<file path="config.mk">
export PLATFORM = ihp-sg13g2
export DESIGN_NAME = alu_arbiter
export DESIGN_NICKNAME = d
export VERILOG_FILES = /design/src/rtl/alu_arbiter.sv
export SDC_FILE = /design/constraint.sdc
export NUM_CORES = 1
export LEC_CHECK = 0
export BUFFER_PORTS_ARGS = -buffer_cell sg13g2_buf_2
export CORE_AREA = 22 22 166 169
export CTS_CLUSTER_DIAMETER = 120
export DETAILED_ROUTE_END_ITERATION = 6
export DIE_AREA = 0 0 188 191
export PLACE_DENSITY = 0.82
export SKIP_CTS_REPAIR_TIMING = 1
export SLEW_MARGIN = 20
export SYNTH_ARGS = -nofsm -noshare
export SYNTH_HDL_FRONTEND = slang
export SYNTH_SLANG_ARGS = --single-unit
</file>
<file path="constraint.sdc">
create_clock -name clk -period 1.05 [get_ports clk]
set_input_delay 0.0525 -clock clk [delete_from_list [all_inputs] [get_ports clk]]
set_output_delay 0.0525 -clock clk [all_outputs]
set_load 0.02 [all_outputs]
</file>
<file path="src/rtl/alu_arbiter.sv">
// alu_arbiter
//   Shares one external combinational ALU between two requesters. Each port
//   hands over an operation on a valid/ready handshake. Ties between the two
//   ports are broken round-robin. The accepted operands are registered and
//   drive the ALU for one cycle, and the captured result is returned on the
//   owning port's response handshake.
//
//   Every operation takes at least three cycles (IDLE -> EXEC -> RESP). No new
//   operation is accepted while one is in flight.
//
// Ports
//   clk, rst                  clock, synchronous active-high reset
//   reqN_valid/reqN_ready     request handshake for port N (ready is combinational in IDLE)
//   reqN_a, reqN_b, reqN_ctr  operands and ALUctr code for port N
//   respN_valid/respN_ready   response handshake for port N
//   resp_result/zero/ovf/err  shared captured response data
//   alu_a, alu_b, alu_ctr     drive to the external ALU (addu of zeros outside EXEC)
//   alu_result/zero/ovf       external ALU outputs
//
// Configuration
//   ALU_ARB_CHECK_EN  when defined, an ALUctr code outside the legal set is not
//                     sent through the ALU result path: the response is 0 with
//                     resp_err set. When undefined, resp_err is always 0.
module alu_arbiter (
  input  logic        clk,
  input  logic        rst,
  input  logic        req0_valid,
  output logic        req0_ready,
  input  logic [31:0] req0_a,
  input  logic [31:0] req0_b,
  input  logic [3:0]  req0_ctr,
  input  logic        req1_valid,
  output logic        req1_ready,
  input  logic [31:0] req1_a,
  input  logic [31:0] req1_b,
  input  logic [3:0]  req1_ctr,
  output logic        resp0_valid,
  input  logic        resp0_ready,
  output logic        resp1_valid,
  input  logic        resp1_ready,
  output logic [31:0] resp_result,
  output logic        resp_zero,
  output logic        resp_ovf,
  output logic        resp_err,
  output logic [31:0] alu_a,
  output logic [31:0] alu_b,
  output logic [3:0]  alu_ctr,
  input  logic [31:0] alu_result,
  input  logic        alu_zero,
  input  logic        alu_ovf
);

  typedef enum logic [1:0] {
    IDLE = 2'd0,
    EXEC = 2'd1,
    RESP = 2'd2
  } state_t;

  state_t      state_q, state_d;
  logic [31:0] op_a_q, op_b_q;
  logic [3:0]  op_ctr_q;
  logic        owner_q;
  logic        last_grant_q;
  logic [31:0] result_q;
  logic        zero_q, ovf_q, err_q;

  logic        accept;
  logic        grant;
  logic [31:0] result_d;
  logic        zero_d, ovf_d, err_d;

  // Arbitration, handshakes and ALU drive
  always_comb begin
    state_d     = state_q;
    accept      = 1'b0;
    grant       = 1'b0;
    req0_ready  = 1'b0;
    req1_ready  = 1'b0;
    resp0_valid = 1'b0;
    resp1_valid = 1'b0;
    alu_a       = '0;
    alu_b       = '0;
    alu_ctr     = 4'b0001;
    unique case (state_q)
      IDLE: begin
        // Reset has priority over acceptance, so ready is masked while rst is high.
        if (!rst && (req0_valid || req1_valid)) begin
          accept     = 1'b1;
          grant      = (req0_valid && req1_valid) ? ~last_grant_q : req1_valid;
          req0_ready = ~grant;
          req1_ready = grant;
          state_d    = EXEC;
        end
      end
      EXEC: begin
        alu_a   = op_a_q;
        alu_b   = op_b_q;
        alu_ctr = op_ctr_q;
        state_d = RESP;
      end
      RESP: begin
        resp0_valid = ~owner_q;
        resp1_valid = owner_q;
        if (owner_q ? resp1_ready : resp0_ready) begin
          state_d = IDLE;
        end
      end
      default: state_d = IDLE;
    endcase
  end

  // Value captured at the end of EXEC
  always_comb begin
    result_d = alu_result;
    zero_d   = alu_zero;
    ovf_d    = alu_ovf;
    err_d    = 1'b0;
`ifdef ALU_ARB_CHECK_EN
    unique case (op_ctr_q)
      4'b1110, 4'b0100, 4'b0001, 4'b0101, 4'b0010, 4'b0011,
      4'b0111, 4'b1010, 4'b1000, 4'b1001, 4'b0110: ;
      default: begin
        result_d = '0;
        zero_d   = 1'b0;
        ovf_d    = 1'b0;
        err_d    = 1'b1;
      end
    endcase
`endif
  end

  always_ff @(posedge clk) begin
    if (rst) begin
      state_q      <= IDLE;
      op_a_q       <= '0;
      op_b_q       <= '0;
      op_ctr_q     <= '0;
      owner_q      <= 1'b0;
      last_grant_q <= 1'b1;
      result_q     <= '0;
      zero_q       <= 1'b0;
      ovf_q        <= 1'b0;
      err_q        <= 1'b0;
    end else begin
      state_q <= state_d;
      if (accept) begin
        op_a_q       <= grant ? req1_a   : req0_a;
        op_b_q       <= grant ? req1_b   : req0_b;
        op_ctr_q     <= grant ? req1_ctr : req0_ctr;
        owner_q      <= grant;
        last_grant_q <= grant;
      end
      if (state_q == EXEC) begin
        result_q <= result_d;
        zero_q   <= zero_d;
        ovf_q    <= ovf_d;
        err_q    <= err_d;
      end
    end
  end

  assign resp_result = result_q;
  assign resp_zero   = zero_q;
  assign resp_ovf    = ovf_q;
  assign resp_err    = err_q;

endmodule

</file>
==> impl_metrics.yaml, run 1 <==
layout:
  post-route-util_pct: 85.7
  diodes: 0
  fin_cells: 1247
  drive_gt1_share_pct: 33.4
  post-route-cell-area_um2: 17700
  num-nets-final: 1419
  syn2layout_area_growth_pct: 78.0
worst_setup_path:
  path_max_fanout: 8
  reg2reg_from: "state_q[0]"
  crit_path_start_kind: "flop"
  reg2reg_setup_slack_ps: -140
  worstPathArrival_ps: 1320
  cpLargestDelayFamily: "buffers and inverters"
  cpMaxStageDelayCell: "a221oi_1"
  end_kind: "flop"
  path_cells: "nor3_2 -> nand2b_1 -> buf_1 -> buf_8 -> buf_8 -> buf_1 -> a221oi_1"
  reg2reg_depth: 7
  worst-path-buf-inv: 4
  path_class: "reg -> reg"
  reg2reg_to: "op_ctr_q[0]"
  critPathMaxStageDelay_ps: 220
  worstPathRequired_ps: 1180
logic_synthesis:
  synth_comb_area_leader: "compound AO/OA/AOI/OAI gates"
  yosys-top-cells-area: "dfrbpq_1, nand2_1, a221oi_1"
  synth.most_common_cell: "nand2_1"
  netlist_area_um2: 9930
  yosysSeqAreaShare_pct: 52.3
  muxShareOfSynthArea_pct: 0
  synth_largest_area_cell: "dfrbpq_1"
  synth.ff_latch_count: 106
  yosysTopAreaCellShare_pct: 52.3
  synth_compound_area_share_pct: 19.6
  synth_simple_gate_area_share_pct: 16.4
  yosys.cell_types.count: 19
  yosys_warnings: 1
  syn_inst: 633
  synthXorXnorAreaFrac_pct: 0
  synth_common_cells: "nand2_1, dfrbpq_1, a21oi_1"
  ys.flop_type: "dfrbpq_1"
  syn_avg_cell_area_um2: 15.7
timing:
  drv_fanout: 1
  slew_headroom_pct: 92.5
  slew_violations: 0
  worstMarginPinSlew_ps: 189
  min_period_over_period_pct: 113
  rsz0062_at_grt: "true"
  finalHoldViolCount: 3
  worst_slack_ps: -137
  fin_skew_ps: 11.5
  fin_crit_ps: 1190
  max_clock_freq_mhz: 843
  setup_viol: 92
  whs_ps: -5.18
global_route:
  grt-ovfl-total: 0
  grt_pass1_wl_um: 40400
  antenna_found_initial: 0
  grt_pass1_vias: 5700
  track_usage_pct: 10.1
  grt_max_degree: 17
floorplan:
  tapCellCount: 0
  core_area_um2: 20600
  die_x_um: 188
  row_count: 38
  start_util_pct: 48.2
  die_area_um2: 35900
  fp.dieH_um: 191
  ios: 283
route:
  dr.pass1.iters: 5
  wl_per_cell_um: 30.4
  metal2Wirelength_um: 20400
  avgViaCountPerCell: 5.81
  wl_metal3_um: 13500
  drtIter0Drc: 703
  num_vias: 7247
  post-route-drc-count: 0
  drtAntennaViolNets: 0
  metal4WireLength_um: 4040
  wl_um: 37900
  dr.max_layer_used: "Metal5"
pwr:
  p_leak_nw: 387
  comb_power_share_pct: 18.6
  clockPowerShare_pct: 30.0
  power_mw: 11.6
  netSwitchingFraction_pct: 19.9
  switchingPower_mw: 2.31
  p_int_mw: 9.30
  ir_drop_v: 0.0174
  powerDensity_nw_per_um2: 657
  seqPwrFrac_pct: 51.4
job:
  max-cap-violations: 0
cts:
  max-clock-path-buffers: 2
  cts_root_buffer: "buf_8"
  numCtsBuffers: 17
  cts_tree: "done"
  htree_levels: 4
  cts.sinks: 106
  path_clk_slew_ps: 30
  insertion_delay_ps: 300
min_path:
  hold_end: "op_b_q[23]"
  hold_path_class: "in -> reg"
  hp-start: "req0_b[23]"
  worstHoldPathCells: 3
placement:
  place_hpwl_um: 23600
  numPortBuffers: 281
  gp_congestion: 0.615
  placedCellCount: 1059
  placed_area_um2: 13500
run_status:
  violations: "hold timing, fanout limit, setup timing"
  status: "finished with violations"
## routing by layer
layer,track usage (%),vias to the layer above
Metal1,-,3322
Metal2,27.1,3406
Metal3,14.9,515
Metal4,0.101,4
Metal5,0,-
## placed cells by master, fill, tap and decap left out, types with 2 or more instances in the layout
| cell type | count |
|---|---|
| nand2b_1 | 2 |
| dfrbpq_2 | 2 |
| nor2b_1 | 3 |
| tiehi | 106 |
| dfrbpq_1 | 104 |
| a21oi_1 | 97 |
| nor2_1 | 27 |
| buf_1 | 51 |
| nor2_2 | 43 |
| nand2_1 | 141 |
| buf_16 | 22 |
| a21oi_2 | 8 |
| buf_2 | 286 |
| buf_8 | 31 |
| a221oi_1 | 68 |
| dlygate4sd3_1 | 155 |
| inv_1 | 74 |
| buf_4 | 18 |
## per-stage QoR
step	hold slack, ps	TNS (ps)	setup WS [ps]
4_1_cts	-91.1	-8960	-242
3_3_place_gp	223	0	38.8
3_5_place_dp	228	-40.5	-18.4
2_1_floorplan	158	0	199
5_1_grt	-3.58	-15270	-211
6_report	-5.18	-4740	-137
## area by class of cell
cell class / instances / area, µm²
multi-input cells: 395 / 3790
fillers: 621 / 2940
tie cells: 107 / 777
flip-flops and latches: 106 / 5200
inverters: 70 / 396
clock inverters: 6 / 32.7
repair buffers: 546 / 6740
clock buffers: 17 / 749
## tightest hold or removal path: stages
cell and delay, ps:
buf_2 60, a21oi_1 70, a221oi_1 70
## state kept, by name, summed over array words and instances, names as in the netlist
signal	count
op_a_q	32
op_b_q	32
resp_result	32
op_ctr_q	4
state_q	2
last_grant_q	1
owner_q	1
resp_ovf	1
resp_zero	1
## worst max-delay path by stage
stage,startpoint,endpoint,slack (ps),cells after the start
floorplan,state_q[1],op_a_q[11],200,6
global placement,last_grant_q,op_b_q[20],40,6
detailed placement,state_q[1],op_b_q[19],-20,6
CTS,state_q[1],req1_ready,-240,8
global route,state_q[1],op_ctr_q[0],-210,7
finish,state_q[0],op_ctr_q[0],-140,7
## power groups by stage
| stage | logic (mW) | clock network (mW) | registers [mW] |
|---|---|---|---|
| CTS | 1.41 | 3.52 | 5.96 |
| detailed placement | 1.41 | 0 | 6.01 |
| floorplan | 0.786 | 0 | 6.03 |
| global route | 2.30 | 3.67 | 5.98 |
| finish | 2.17 | 3.49 | 5.97 |
| global placement | 1.38 | 0 | 5.99 |
## logic make-up (layout without fill, tap and decap cells)
group	count (synthesis)	in the layout
and+or+nand+nor	221	221
AOI/OAI and AO/OA	174	174
buffers and inverters	130	639
DFF	106	106
other	2	107
Power figures use the tool's default switching activity.
==> run 2: changes to the inputs <==
--- a/config.mk
+++ b/config.mk
@@ -5,12 +5,13 @@
 export SDC_FILE = /design/constraint.sdc
 export NUM_CORES = 1
 export LEC_CHECK = 0
+export ABC_AREA = 1
 export BUFFER_PORTS_ARGS = -buffer_cell sg13g2_buf_2
-export CORE_AREA = 22 22 166 169
+export CORE_AREA = 22 22 173 176
 export CTS_CLUSTER_DIAMETER = 120
 export DETAILED_ROUTE_END_ITERATION = 6
-export DIE_AREA = 0 0 188 191
-export PLACE_DENSITY = 0.82
+export DIE_AREA = 0 0 195 198
+export PLACE_DENSITY = 0.81
 export SKIP_CTS_REPAIR_TIMING = 1
 export SLEW_MARGIN = 20
 export SYNTH_ARGS = -nofsm -noshare
==> run 2 against run 1 <==
The flow finishes with violations (fanout limit, setup timing); cell area increased by 4.2%; clock power about the same; critical path depth increased by 1; critical endpoint is now alu_b[11]; largest cell class unchanged.
==> impl_metrics.yaml, run 2 <==
layout:
  post-route-util_pct: 80.9
  num-nets-final: 1498
  fin_cells: 1326
  post-route-cell-area_um2: 18400
  final_common_cell: "buf_2"
  multi_input_area_um2: 5160
  drive_gt1_share_pct: 42.1
  seq_area_um2: 5200
  diodes: 0
  syn2layout_area_growth_pct: 65.4
  layout_common_cells: "buf_2, nand2_1, tiehi, dfrbpq_1, a21oi_1"
  fill_cells: 833
pwr:
  power_mw: 11.8
  comb_power_share_pct: 19.9
  netSwitchingFraction_pct: 20.5
  powerDensity_nw_per_um2: 643
  switchingPower_mw: 2.43
  p_leak_nw: 474
  ir_drop_v: 0.0158
  p_int_mw: 9.42
  clockPowerShare_pct: 29.5
  seqPwrFrac_pct: 50.6
cts:
  cts_root_buffer: "buf_8"
  numCtsBuffers: 17
  insertion_delay_ps: 300
  max-clock-path-buffers: 2
  path_clk_slew_ps: 30
  htree_levels: 4
  cts_tree: "done"
  cts.sinks: 106
timing:
  slew_headroom_pct: 88.2
  fin_crit_ps: 1210
  worstMarginPinSlew_ps: 295
  drv_fanout: 1
  worst_slack_ps: -161
  setup_viol: 82
  max_clock_freq_mhz: 826
  fin_skew_ps: 7.68
  slew_violations: 0
  rsz0062_at_grt: "true"
  min_period_over_period_pct: 115
  finalHoldViolCount: 0
route:
  dr.pass1.iters: 4
  wl_per_cell_um: 27.2
  num_vias: 7131
  post-route-drc-count: 0
  avgViaCountPerCell: 5.38
  wl_um: 36100
  drtAntennaViolNets: 0
  drtIter0Drc: 565
logic_synthesis:
  yosys_warnings: 1
  synth_largest_area_cell: "dfrbpq_1"
  syn_avg_cell_area_um2: 14.2
  synth_common_cells: "nand2_1, nor2b_1, dfrbpq_1"
  yosys.cell_types.count: 24
  ys.flop_type: "dfrbpq_1"
  synth.most_common_cell: "nand2_1"
  yosys-top-cells-area: "dfrbpq_1, nand2_1, nor2b_1"
  yosysTopAreaCellShare_pct: 46.6
  yosysSeqAreaShare_pct: 46.6
  netlist_area_um2: 11100
  syn_inst: 785
  synth.ff_latch_count: 106
worst_setup_path:
  reg2reg_from: "state_q[1]"
  worstSetupStartpoint: "state_q[1]"
  path_cells: "buf_1 -> inv_2 -> nand2_2 -> buf_4 -> buf_8 -> buf_8 -> nor2b_1 -> buf_2"
  cpMaxStageDelayCell: "dfrbpq_1"
  end_kind: "primary output"
  worstPathRequired_ps: 1000
  crit_path_start_kind: "flop"
  path_class: "reg -> out"
  path_max_fanout: 8
  reg2reg_setup_slack_ps: -60
  worst-path-buf-inv: 6
  critPathMaxStageDelay_ps: 190
  worstPathArrival_ps: 1160
  crit_top_cell: "buf_8"
  cpLargestDelayFamily: "buffers and inverters"
floorplan:
  start_util_pct: 48.9
  tapCellCount: 0
  core_area_um2: 22800
  die_x_um: 195
  fp.dieH_um: 198
  die_area_um2: 38600
  ios: 283
  row_count: 40
global_route:
  grt_max_degree: 17
  track_usage_pct: 10.3
  grt_pass1_wl_um: 45100
  antenna_found_initial: 0
  grt_pass1_vias: 6476
  grt-ovfl-total: 0
placement:
  numPortBuffers: 281
  placed_area_um2: 15100
  post-place-ws_ps: -26.2
  place_hpwl_um: 25600
  placedCellCount: 1234
  gp_congestion: 0.611
run_status:
  status: "finished with violations"
  violations: "fanout limit, setup timing"
min_path:
  hold_path_class: "in -> reg"
  hp-start: "req1_a[27]"
job:
  max-cap-violations: 0
[run 2: tightest hold or removal path: cells and delay by family]
family	cells	cell delay, ps
buffers and inverters	1	60
and+or+nand+nor	3	150
[run 2: worst paths after layout]
kind                     to  cells after the start
max               alu_b[11]                      8
min              op_a_q[27]                      4
max reg2reg        resp_ovf                     10
min reg2reg  resp_result[7]                      2
[run 2: cell families (layout without fill, tap and decap cells)]
group / Yosys count / in the layout / share of synthesized area, %
other cells: 2 / 107 / 0.130
flops: 106 / 106 / 46.6
buf+inv: 140 / 576 / 10.1
simple gates: 414 / 414 / 33.1
compound gates: 123 / 123 / 10.0
[run 2: power groups by stage]
stage | clock [mW] | combinational (mW) | sequential, mW
6_report | 3.49 | 2.36 | 5.99
5_1_grt | 3.69 | 2.52 | 6.01
4_1_cts | 3.53 | 1.69 | 5.98
3_5_place_dp | 0 | 1.68 | 6.02
3_3_place_gp | 0 | 1.65 | 6.01
2_1_floorplan | 0 | 0.869 | 6.06
[run 2: per-layer routing]
layer	part of all wire (%)	GRT usage, %	routed length, µm
Metal2	54	25.8	19600
Metal3	39	16.3	14200
Metal4	6.2	0.360	2230
Metal5	0	0	0
[run 2: cell type report]
class,count,area share (%)
Inverter,77,2.35
Sequential cell,106,28.2
Tie cell,107,4.21
Timing Repair Buffer,476,33.0
Clock buffer,17,4.07
Multi-Input combinational cell,537,28.0
Clock inverter,6,0.177
[run 2: through the flow]
| stage | hold slack [ps] | TNS, ps |
|---|---|---|
| floorplan | 167 | 0 |
| global placement | 236 | -44.2 |
| finish | 4.53 | -7420 |
| CTS | -74.3 | -20190 |
| global route | 0.654 | -13690 |
| detailed placement | 238 | -327 |
==> run 3: changes to the inputs <==
--- a/config.mk
+++ b/config.mk
@@ -7,10 +7,10 @@
 export LEC_CHECK = 0
 export ABC_AREA = 1
 export BUFFER_PORTS_ARGS = -buffer_cell sg13g2_buf_2
-export CORE_AREA = 22 22 173 176
+export CORE_AREA = 25 25 176 179
 export CTS_CLUSTER_DIAMETER = 120
 export DETAILED_ROUTE_END_ITERATION = 6
-export DIE_AREA = 0 0 195 198
+export DIE_AREA = 0 0 201 204
 export PLACE_DENSITY = 0.81
 export SKIP_CTS_REPAIR_TIMING = 1
 export SLEW_MARGIN = 20
==> constraint.sdc (replaced) <==
create_clock -name clk -period 1.05 [get_ports clk]
set_input_delay 0.105 -clock clk [delete_from_list [all_inputs] [get_ports clk]]
set_output_delay 0.105 -clock clk [all_outputs]
set_load 0.02 [all_outputs]
==> run 3 against run 2 <==
The flow still finishes with violations (fanout limit, setup timing); fmax shrank 1.1%; clock power is essentially flat; routed wire length shrank 5.2%; final cell count shrank 3.7%; highest routed layer unchanged.
==> impl_metrics.yaml, run 3 (synthesized netlist as in run 2, its figures left out) <==
floorplan:
  row_count: 40
  start_util_pct: 49.0
  tapCellCount: 0
  die_x_um: 201
  core_area_um2: 22700
  die_area_um2: 41000
  ios: 283
  fp.dieH_um: 204
min_path:
  hold_path_class: "in -> reg"
cts:
  numCtsBuffers: 17
  cts.sinks: 106
  cts_root_buffer: "buf_8"
  max-clock-path-buffers: 2
  path_clk_slew_ps: 30
  cts_tree: "done"
  htree_levels: 4
  insertion_delay_ps: 300
job:
  max-cap-violations: 0
route:
  wl_um: 34200
  metal2Wirelength_um: 18800
  avgViaCountPerCell: 5.27
  wl_per_cell_um: 26.8
  drtIter0Drc: 398
  drtAntennaViolNets: 0
  num_vias: 6725
  post-route-drc-count: 0
  dr.pass1.iters: 4
  wl_metal3_um: 14300
  metal4WireLength_um: 1170
worst_setup_path:
  critPathMaxStageDelay_ps: 190
  path_cells: "buf_1 -> inv_2 -> nand2_2 -> buf_2 -> buf_8 -> buf_16 -> nor2b_2 -> buf_8"
  worstPathRequired_ps: 940
  crit_cells: 8
  path_class: "reg -> out"
  reg2reg_from: "state_q[1]"
  crit_top_cell: "buf_8"
  worstSetupStartpoint: "state_q[1]"
  worst-path-buf-inv: 6
  crit_end: "alu_a[6]"
  reg2reg_to: "resp_result[11]"
  cpLargestDelayFamily: "buffers and inverters"
  reg2reg_setup_slack_ps: -100
  path_max_fanout: 5
  end_kind: "primary output"
  crit_path_start_kind: "flop"
  worstPathArrival_ps: 1120
  cpMaxStageDelayCell: "dfrbpq_2"
  reg2reg_depth: 10
placement:
  numPortBuffers: 281
  place_hpwl_um: 26400
  gp_congestion: 0.580
timing:
  fin_crit_ps: 1220
  rsz0062_at_grt: "true"
  slew_headroom_pct: 89.9
  setup_viol: 115
  drv_fanout: 1
  whs_ps: 16.7
  min_period_over_period_pct: 117
  worst_slack_ps: -174
  fin_skew_ps: 5.52
  slew_violations: 0
  finalHoldViolCount: 0
  worstMarginPinSlew_ps: 253
  max_clock_freq_mhz: 817
layout:
  diodes: 0
  num-nets-final: 1449
  seq_area_um2: 5200
  final_common_cell: "buf_2"
  fill_cells: 932
  layout_common_cells: "buf_2, nand2_1, tiehi, dfrbpq_1, inv_1"
  drive_gt1_share_pct: 42.8
  syn2layout_area_growth_pct: 58.2
  multi_input_area_um2: 5130
run_status:
  violations: "fanout limit, setup timing"
  status: "finished with violations"
pwr:
  power_mw: 11.7
  powerDensity_nw_per_um2: 662
  ir_drop_v: 0.0154
  p_leak_nw: 493
global_route:
  antenna_found_initial: 0
  grt_pass1_vias: 6381
  grt_pass1_wl_um: 45500
  grt_max_degree: 17
  grt-ovfl-total: 0
  track_usage_pct: 9.95
run 3: changes by cell type in the layout (fill, tap and decap cells not counted), moves of 2 or more:
cell | previous run | this run
buf_8 | 57 | 65
nor2b_1 | 54 | 64
a21oi_2 | 6 | 17
nand2_2 | 65 | 54
a21oi_1 | 82 | 71
dlygate4sd3_1 | 41 | 9
buf_16 | 36 | 29
nand2_1 | 129 | 140
buf_2 | 278 | 276
buf_1 | 71 | 54
nor2b_2 | 57 | 47
run 3: layout make-up:
cell class | count | share of cell area (%)
flip-flops and latches | 106 | 29.5
tie cells | 107 | 4.41
repair buffers | 427 | 30.1
clock inverters | 6 | 0.185
clock buffers | 17 | 4.25
inverters | 77 | 2.46
multi-input cells | 537 | 29.1
run 3: how the worst min path moves through the flow:
stage                          startpoint         endpoint  cells after the start
after floorplan                 req0_b[3]        op_b_q[3]                      2
after global placement     resp_result[9]   resp_result[9]                      2
after detailed placement  resp_result[14]  resp_result[14]                      2
after CTS                       req0_b[3]        op_b_q[3]                      3
after global routing       alu_result[31]  resp_result[31]                      3
final                      alu_result[13]  resp_result[13]                      3
run 3: metrics by stage:
step	instances	worst slack, ps	cell area, µm²	TNS, ps	utilization [%]
final	1277	-174	17600	-11210	77.6
after global routing	1277	-260	17600	-19850	77.6
after floorplan	890	13.1	11900	0	-
after detailed placement	1221	-122	15000	-3870	66.0
after global placement	1220	-76.7	15000	-1830	66.0
after CTS	1244	-444	15800	-20380	69.4
run 3: report_power, final:
group          total (mW)  internal [mW]  switching (mW)
Clock                3.49           2.30            1.19
Sequential           5.97           5.87           0.100
Combinational        2.21           1.13            1.07
Total                11.7           9.31            2.36
run 3: worst reg2reg max path, stage by stage (launching register included):
cell and delay (ps):
dfrbpq_2 190, buf_1 70, inv_2 40, nand2_2 100
buf_2 120, buf_8 80, buf_1 80, buf_8 90
buf_8 80, o21ai_1 130, a21oi_1 60
run 3: routing by layer:
metal	share of wire, %	track usage, %
Metal5	0	0
Metal4	3.4	0
Metal3	42	15.6
Metal2	55	25.1
